$ cat config.mk
export PLATFORM = ihp-sg13g2
export DESIGN_NAME = ones_counter_datapath
export DESIGN_NICKNAME = d
export VERILOG_FILES = /design/src/rtl/ones_counter_datapath.sv
export SDC_FILE = /design/constraint.sdc
export NUM_CORES = 1
export LEC_CHECK = 0
export BUFFER_PORTS_ARGS = -buffer_cell sg13g2_buf_2
export CORE_AREA = 20 20 83 86
export CTS_BUF_LIST = sg13g2_buf_16
export DETAILED_ROUTE_END_ITERATION = 7
export DIE_AREA = 0 0 103 106
export HOLD_SLACK_MARGIN = 0.02
export PLACE_DENSITY = 0.59
export SYNTH_ARGS = -nofsm -noshare
export SYNTH_HDL_FRONTEND = slang
export SYNTH_SLANG_ARGS = --single-unit
$ cat constraint.sdc
create_clock -name clock -period 0.9 [get_ports clock]
set_input_delay 0.18 -clock clock [delete_from_list [all_inputs] [get_ports clock]]
set_output_delay 0.18 -clock clock [all_outputs]
set_load 0.005 [all_outputs]
$ cat src/rtl/ones_counter_datapath.sv
// Ones-counter datapath: shift register plus ones accumulator.
// Ports: clock, reset_datapath (sync, active-high), load_A, shift,
//   data_in[N-1:0] in; done_datapath, result[CW-1:0], A_out[N-1:0] out.
module ones_counter_datapath #(
  parameter int N  = 8,
  parameter int CW = $clog2(N + 1)
) (
  input  logic          clock,
  input  logic          reset_datapath,
  input  logic          load_A,
  input  logic          shift,
  input  logic [N-1:0]  data_in,
  output logic          done_datapath,
  output logic [CW-1:0] result,
  output logic [N-1:0]  A_out
);

  logic [N-1:0]  A_q;
  logic [N-1:0]  A_d;
  logic [CW-1:0] result_q;
  logic [CW-1:0] result_d;

  // Shifting stops once A is empty, so leading zeros are
  // never visited and the count cannot run past N.
  always_comb begin
    A_d      = A_q;
    result_d = result_q;
    if (load_A) begin
      A_d      = data_in;
      result_d = '0;
    end else if (shift && (A_q != '0)) begin
      A_d      = {1'b0, A_q[N-1:1]};
      result_d = result_q + {{(CW-1){1'b0}}, A_q[0]};
    end
  end

  always_ff @(posedge clock) begin
    if (reset_datapath) begin
      A_q      <= '0;
      result_q <= '0;
    end else begin
      A_q      <= A_d;
      result_q <= result_d;
    end
  end

  assign done_datapath = (A_q == '0);
  assign result        = result_q;
  assign A_out         = A_q;

endmodule

==> run metrics, run 1 <==
status complete, no violations; FMAX around 1200 MHz; Nets 119; Crit Path Category reg2out; register area share after synthesis 0.5008; Worst Hold Class in2reg; worst path bufs/invs 1; fillcell total ~240; pins over their slew limit 0; switching share of power 0.1455; total number of vias 520; final core utilization 0.4293; DRC errors left 0; DIE HEIGHT 106 µm; Setup Buffers After CTS 0; CTS Hold Buffers Added 0; dpl hpwl about 1.9 mm; PwrDens ~940 nW/µm²; worst skew pair latency 120 ps; FF+latch count, synth 12; Tcrit/Tclk final 0.9298; Detailed Route Iter0 Violations 13; Starting Density 0.3111; max-fanout violation count 0; Max Root-Sink Buffers 2; gpl congestion about 0.53; CTS Sinks 12; share of layout cells above drive strength 1 0.3429; Setup crit start kind flop; Netlist cell types 20; area occupied by multi-input gates between 500 and 600 µm²; H-tree levels 1; post-route minimum period roughly 840 ps; sequential power share 0.504; Final Routed Wirelength between 2 and 2.5 mm; Worst Path Required between 700 and 800 ps; clock slew at reported path FFs 20 ps; Die X slightly above 100 µm; VDD IR max approximately 18 mV; Max-Cap Viols 0; Comb pwr share 0.080; core footprint 3774 µm²; Reg area between 500 and 600 µm²; DR vias/cell just under 5; drt first pass iters 3; Row Count 16; floorplan die area between 10000 and 15000 µm²; I/O Buffers 24; CTS tree built; Final Power about 1.5 mW; Worst Skew between 1 and 1.5 ps; Critical Path Slowest Stage Cell dfrbpq_2; internal power about 1.3 mW; leakage roughly 140 nW; CTS buffer count 3; CP max stage delay about 210 ps; clock root buffer buf_16; worst slack at placement between 80 and 90 ps; remaining antenna violation count 0; final hold vios 0; total track usage 0.03246; Synth area leaders dfrbpq_1 50%, mux2_1 11%, nor3_1 8.5%; share of the synthesized area in the top cell type 0.5008; Area Growth Syn to Fin 38.02%; CP top delay family simple AND/OR/NAND/NOR gates; crit path capture type primary output; num tapcells 0; RSZ-0062 raised after global routing false; crit-path cells nor4_2 > and2_1 > buf_2; first-pass GRT wire length around 3.6 mm; gr ovfl total 0; largest net degree at the start of global routing 9; initial antenna violation count 0; Crit Path Max Fanout 6; Worst Tran Pin Value around 170 ps; post-route setup TNS 0 ps; Avg WL per Cell roughly 23 µm; Mapped Cells 67; yosys warns 1; P_sw about 220 µW; synthesized area 1174 µm²; Critical Path AT about 660 ps; biggest area consumer among synthesized cells dfrbpq_1; relative slew slack 0.9319; vias in the first global route about 570; Diodes inserted 0; clock power share 0.416; endpoints failing setup 0; average cell area after synthesis 17.52 µm²; # IOs 25; Final WS setup 63.19 ps
## logic make-up after synthesis
logic type | synth area share
xor+xnor | 0.03710
simple gates | 0.2689
buf+inv | 0.05255
flops | 0.5008
other cells | 0.006183
compound gates | 0.009242
mux | 0.1252
## synthesized netlist by cell type
library cell   n
xnor2_1        1
nor3_2         1
dfrbpq_1      12
buf_8          1
nand2_1        1
nor3_1        11
nor2_2         1
mux2_2         1
nand3_1        1
a22oi_1        1
buf_1          3
tiehi          1
nand4_1        1
nor2_1         8
mux2_1         7
inv_1          3
and2_1         1
nor4_1         2
xor2_1         2
nor2b_1        8
## final timing paths
kind	startpoint	to	slack, ps	cells past startpoint
worst max register to register	result[0]	result[3]	120	3
worst min-delay path	reset_datapath	A_out[4]	240	2
worst min register to register	result[0]	result[0]	360	2
worst max-delay path	A_out[0]	done_datapath	60	3
## repair_timing
action	CTS	global route
pin swaps	0	1
cloned	0	0
endpoints found under the setup margin	1	2
gates resized for setup	1	2
## cell type report
class / count / area share
repair buffers: 28 / 0.1557
clock buffers: 3 / 0.08399
flip-flops and latches: 12 / 0.3639
tie cells: 12 / 0.05375
multi-input cells: 47 / 0.3326
inverters: 3 / 0.01008
## flip-flops by register name, indices dropped and copies added, names as in the netlist
signal and flops:
A_out 8, result 4
## per-layer routing
metal	up-vias	GRT usage	wire length [µm]
Metal5	-	0	0
Metal4	0	0	5
Metal3	2	0.05695	1160
Metal2	219	0.07540	1204
Metal1	299	-	-
## per-stage QoR
step                      cells  hold WS, ps  area (µm²)
after global placement      102        355.0        1461
after floorplan              78        238.7        1254
after global routing        105        243.5        1620
after CTS                   105        231.6        1608
after detailed placement    102        356.6        1461
final                       105        241.0        1620
## cell usage in the layout (no fill, tap or decap), types with 2 or more instances in the layout
| cell | n |
|---|---|
| buf_16 | 3 |
| buf_2 | 27 |
| dfrbpq_1 | 11 |
| inv_1 | 3 |
| mux2_1 | 7 |
| nor2_1 | 8 |
| nor2b_1 | 8 |
| nor3_1 | 11 |
| nor4_2 | 2 |
| tiehi | 12 |
| xor2_1 | 2 |
## power by group through the flow
stage	registers [mW]	logic (mW)	clock network, mW
final	0.771	0.122	0.637
after CTS	0.769	0.123	0.650
after floorplan	0.769	0.0725	0
after global placement	0.772	0.120	0
after detailed placement	0.773	0.121	0
after global routing	0.774	0.136	0.670
Power figures use the tool's default switching activity.
==> run 2: changes to the inputs <==
==> constraint.sdc (replaced) <==
create_clock -name clock -period 0.8 [get_ports clock]
set_input_delay 0.16 -clock clock [delete_from_list [all_inputs] [get_ports clock]]
set_output_delay 0.16 -clock clock [all_outputs]
set_load 0.005 [all_outputs]
==> run metrics, run 2 (same netlist as run 1, synthesis figures left out) <==
Die X roughly 100 µm; Metal3 wire len approximately 1.1 mm; Diodes inserted 0; num tapcells 0; vias in the first global route ~600; clock slew at reported path FFs roughly 20 ps; RSZ-0062 raised after global routing true; Crit Path Category reg2out; Crit Path Max Fanout 4; Setup crit start kind flop; core footprint between 3000 and 4000 µm²; most common cell after layout, fill and taps aside buf_2; pins over their slew limit 0; first-pass GRT wire length 3.859 mm; Metal2 wire length roughly 1.3 mm; Worst Tran Pin Value about 110 ps; total number of vias ~540; floorplan die area about 11000 µm²; Worst Path Required about 640 ps; status complete, no violations; Detailed Route Iter0 Violations 27; gr ovfl total 0; Starting Density 0.3111; endpoints failing setup 0; Area Growth Syn to Fin 44.51%; Final WS setup around 5.5 ps; most frequent cells in the layout 28 x buf_2, 12 x tiehi, 10 x dfrbpq_1, 10 x nor3_1; leakage about 140 nW; initial antenna violation count 0; I/O Buffers 24; final hold vios 0; clock root buffer buf_16; H-tree levels 1; largest net degree at the start of global routing 9; Row Count 16; DR vias/cell 4.752; PwrDens 1021 nW/µm²; FMAX between 1000 and 1500 MHz; DRC errors left 0; CTS Hold Buffers Added 0; Final Routed Wirelength 2.424 mm; Routed Metal4 length approximately 18 µm; CTS tree built; dpl hpwl 1.955 mm; Critical Path AT 630 ps; share of layout cells above drive strength 1 0.3540; max-fanout violation count 0; # IOs 25; Inst Count DP 107; total track usage 0.03275; final core utilization 0.4495; worst slack at placement 10.04 ps; drt first pass iters 3; max reg flops 8; CTS buffer count 3; post-route setup TNS 0 ps; Worst Hold Class in2reg; CTS Sinks 12; post-route minimum period 794.5 ps; DIE HEIGHT about 110 µm; worst skew pair latency 120 ps; Worst Skew around 0.18 ps; remaining antenna violation count 0; VDD IR max between 4 and 5 mV; Nets approximately 130; Max Root-Sink Buffers 2; Hold WS around 210 ps; crit path capture type primary output; Max-Cap Viols 0; relative slew slack 0.9572; uppermost layer routed Metal4; non-filler cells, final about 110; Tcrit/Tclk final 0.9932; Avg WL per Cell about 21 µm; gpl congestion 0.5272
-- run 2: cell count changes in the layout (fill, tap and decap cells not counted), sizes merged --
cell,change
buf,+8
-- run 2: layer usage --
metal,up-vias,GRT usage
Metal1,318,-
Metal2,215,0.07632
Metal3,4,0.05727
Metal4,0,0
Metal5,-,0
-- run 2: power by group --
part | switching (mW) | internal, mW | total [mW]
Clock | 0.169 | 0.545 | 0.714
Sequential | 0.0164 | 0.848 | 0.864
Combinational | 0.0655 | 0.0880 | 0.154
Total | 0.251 | 1.48 | 1.73
-- run 2: worst paths after layout --
path / end / startpoint / slack, ps / cells after the start
hold / removal: A_out[7] / reset_datapath / 210 / 2
setup / recovery: done_datapath / A_out[0] / 5 / 3
setup reg to reg: result[3] / result[0] / 20 / 4
hold reg to reg: result[0] / result[0] / 380 / 2
-- run 2: critical path, cell delays in order (launching register included) --
cell and delay [ps]:
dfrbpq_2 200, nor4_2 130, and2_1 110, buf_2 70
-- run 2: through the flow --
stage               instance area (µm²)  power (mW)
detailed placement                 1504       1.014
global placement                   1504       1.013
CTS                                1673       1.742
global route                       1696       1.784
finish                             1696       1.732
floorplan                          1254      0.9465
-- run 2: area by class of cell --
type / instances / area [µm²]
sequential: 12 / 591.5
multi-input combinational: 47 / 546.1
inverter: 3 / 16.33
timing repair buffer: 36 / 319.3
fill: 248 / 2077
tie: 12 / 87.09
clock buffer: 3 / 136.1
-- run 2: timing repair --
item                       4_1_cts  5_1_grt
pin swaps                        2        2
setup buffers                    1        2
cloned                           0        0
setup endpoints to repair        1        4
resized for setup                4        1
==> run 3: changes to the inputs <==
--- a/config.mk
+++ b/config.mk
@@ -11,7 +11,7 @@
 export DETAILED_ROUTE_END_ITERATION = 7
 export DIE_AREA = 0 0 103 106
 export HOLD_SLACK_MARGIN = 0.02
-export PLACE_DENSITY = 0.59
+export MAX_ROUTING_LAYER = Metal4
 export SYNTH_ARGS = -nofsm -noshare
 export SYNTH_HDL_FRONTEND = slang
 export SYNTH_SLANG_ARGS = --single-unit
==> run metrics, run 3 (same netlist as run 1, synthesis figures left out) <==
status finished, violations left; failing checks negative setup slack; CTS tree built; worst skew pair latency roughly 120 ps; most common cell after layout, fill and taps aside buf_2; VDD IR max 6.031 mV; crit-path cells nor4_2 > and2_1 > buf_2; CTS buffer count 3; Row Count 16; Starting Density 0.3111; PwrDens 1038 nW/µm²; post-route minimum period between 800 and 900 ps; relative slew slack 0.9299; Critical Path Slowest Stage Cell dfrbpq_2; vias in the first global route between 500 and 600; # IOs 25; share of layout cells above drive strength 1 0.3761; gpl congestion approximately 0.67; Critical Path AT 640 ps; CP max stage delay ~180 ps; clock slew at reported path FFs roughly 20 ps; Worst Path Required around 640 ps; Max Root-Sink Buffers 2; worst slack at placement 10.63 ps; num tapcells 0; remaining antenna violation count 0; drt first pass iters 4; Tcrit/Tclk final 1.001; Worst Hold Class in2reg; final hold vios 0; gr ovfl total 0; clock root buffer buf_16; Setup Buffers After CTS 0; Setup crit start kind flop; pins over their slew limit 0; CTS Hold Buffers Added 0; max reg flops 8; Crit Path Category reg2out; core footprint 3774 µm²; DR vias/cell 4.807; area post-placement roughly 1500 µm²; Avg WL per Cell about 22 µm; I/O Buffers 24; FMAX around 1200 MHz; initial antenna violation count 0; Metal2 wire length between 1 and 1.5 mm; most frequent cells in the layout 25 x buf_2, 12 x tiehi, 11 x nor3_1; Reg area 596.9 µm²; Area Growth Syn to Fin 43.43%; Worst Tran Pin Value 175.7 ps; Hold WS 209.2 ps; Detailed Route Iter0 Violations 19; leakage approximately 140 nW; Max-Cap Viols 0; DIE HEIGHT about 110 µm; Nets 123; fillcell total 240; post-route setup TNS -0.8783 ps; design area 1684 µm²; H-tree levels 1; total track usage 0.04710; dpl hpwl approximately 2 mm; max-fanout violation count 0; first-pass GRT wire length 3.729 mm; Final WS setup -0.8783 ps; Worst Skew about 1.1 ps; CTS Sinks 12; CP top delay family simple AND/OR/NAND/NOR gates; DRC errors left 0; Routed Metal4 length around 36 µm; area occupied by multi-input gates around 540 µm²; Diodes inserted 0; worst path bufs/invs 1; floorplan die area between 10000 and 15000 µm²; Metal3 wire len about 1.1 mm; largest net degree at the start of global routing 9; crit path capture type primary output; Crit Path Max Fanout 2; RSZ-0062 raised after global routing true; Die X ~100 µm; Final Routed Wirelength around 2.4 mm; total number of vias around 520; endpoints failing setup 1
-- run 3: changes by cell type in the layout (fill, tap and decap cells not counted), sizes merged --
cell  before  now
buf       39   35
-- run 3: metal layers --
metal | vias to the layer above | track usage | part of all wire
Metal1 | 308 | - | -
Metal2 | 212 | 0.08690 | 0.54
Metal3 | 4 | 0.05234 | 0.44
Metal4 | 0 | 0 | 0.015
Metal5 | - | - | 0
-- run 3: path summary, 6_finish.rpt --
path                                startpoint  depth (start not counted)  slack [ps]            end
worst min-delay path            reset_datapath                          2         210       A_out[7]
worst min register to register       result[1]                          2         360      result[1]
worst max register to register       result[0]                          3          40      result[3]
worst max-delay path                  A_out[3]                          3        -0.9  done_datapath
-- run 3: stage by stage --
stage | utilization | power, mW | std cells
detailed placement | 0.4019 | 1.019 | 106
global placement | 0.4019 | 1.015 | 106
CTS | 0.4438 | 1.756 | 109
floorplan | - | 0.9465 | 78
global route | 0.4462 | 1.797 | 109
finish | 0.4462 | 1.748 | 109
-- run 3: worst reg2reg max path: cells and delay by family (launching register included) --
family / cells / stage delay, ps
AND/OR/NAND/NOR: 2 / 260
flip-flops: 1 / 220
multiplexers: 1 / 160
-- run 3: repair_timing --
item	in CTS	in global routing
endpoints found under the setup margin	1	3
resized for setup	2	5
pin swaps	1	1
-- run 3: area by class of cell --
type | count | share of cell area
inverters | 3 | 0.009698
flip-flops and latches | 12 | 0.3545
tie cells | 12 | 0.05172
multi-input cells | 47 | 0.3200
clock buffers | 3 | 0.08082
repair buffers | 32 | 0.1832
-- run 3: where the power goes --
part	switching, mW	internal, mW
clock network	0.179	0.545
registers	0.0163	0.851
logic	0.0667	0.0900
total	0.262	1.49
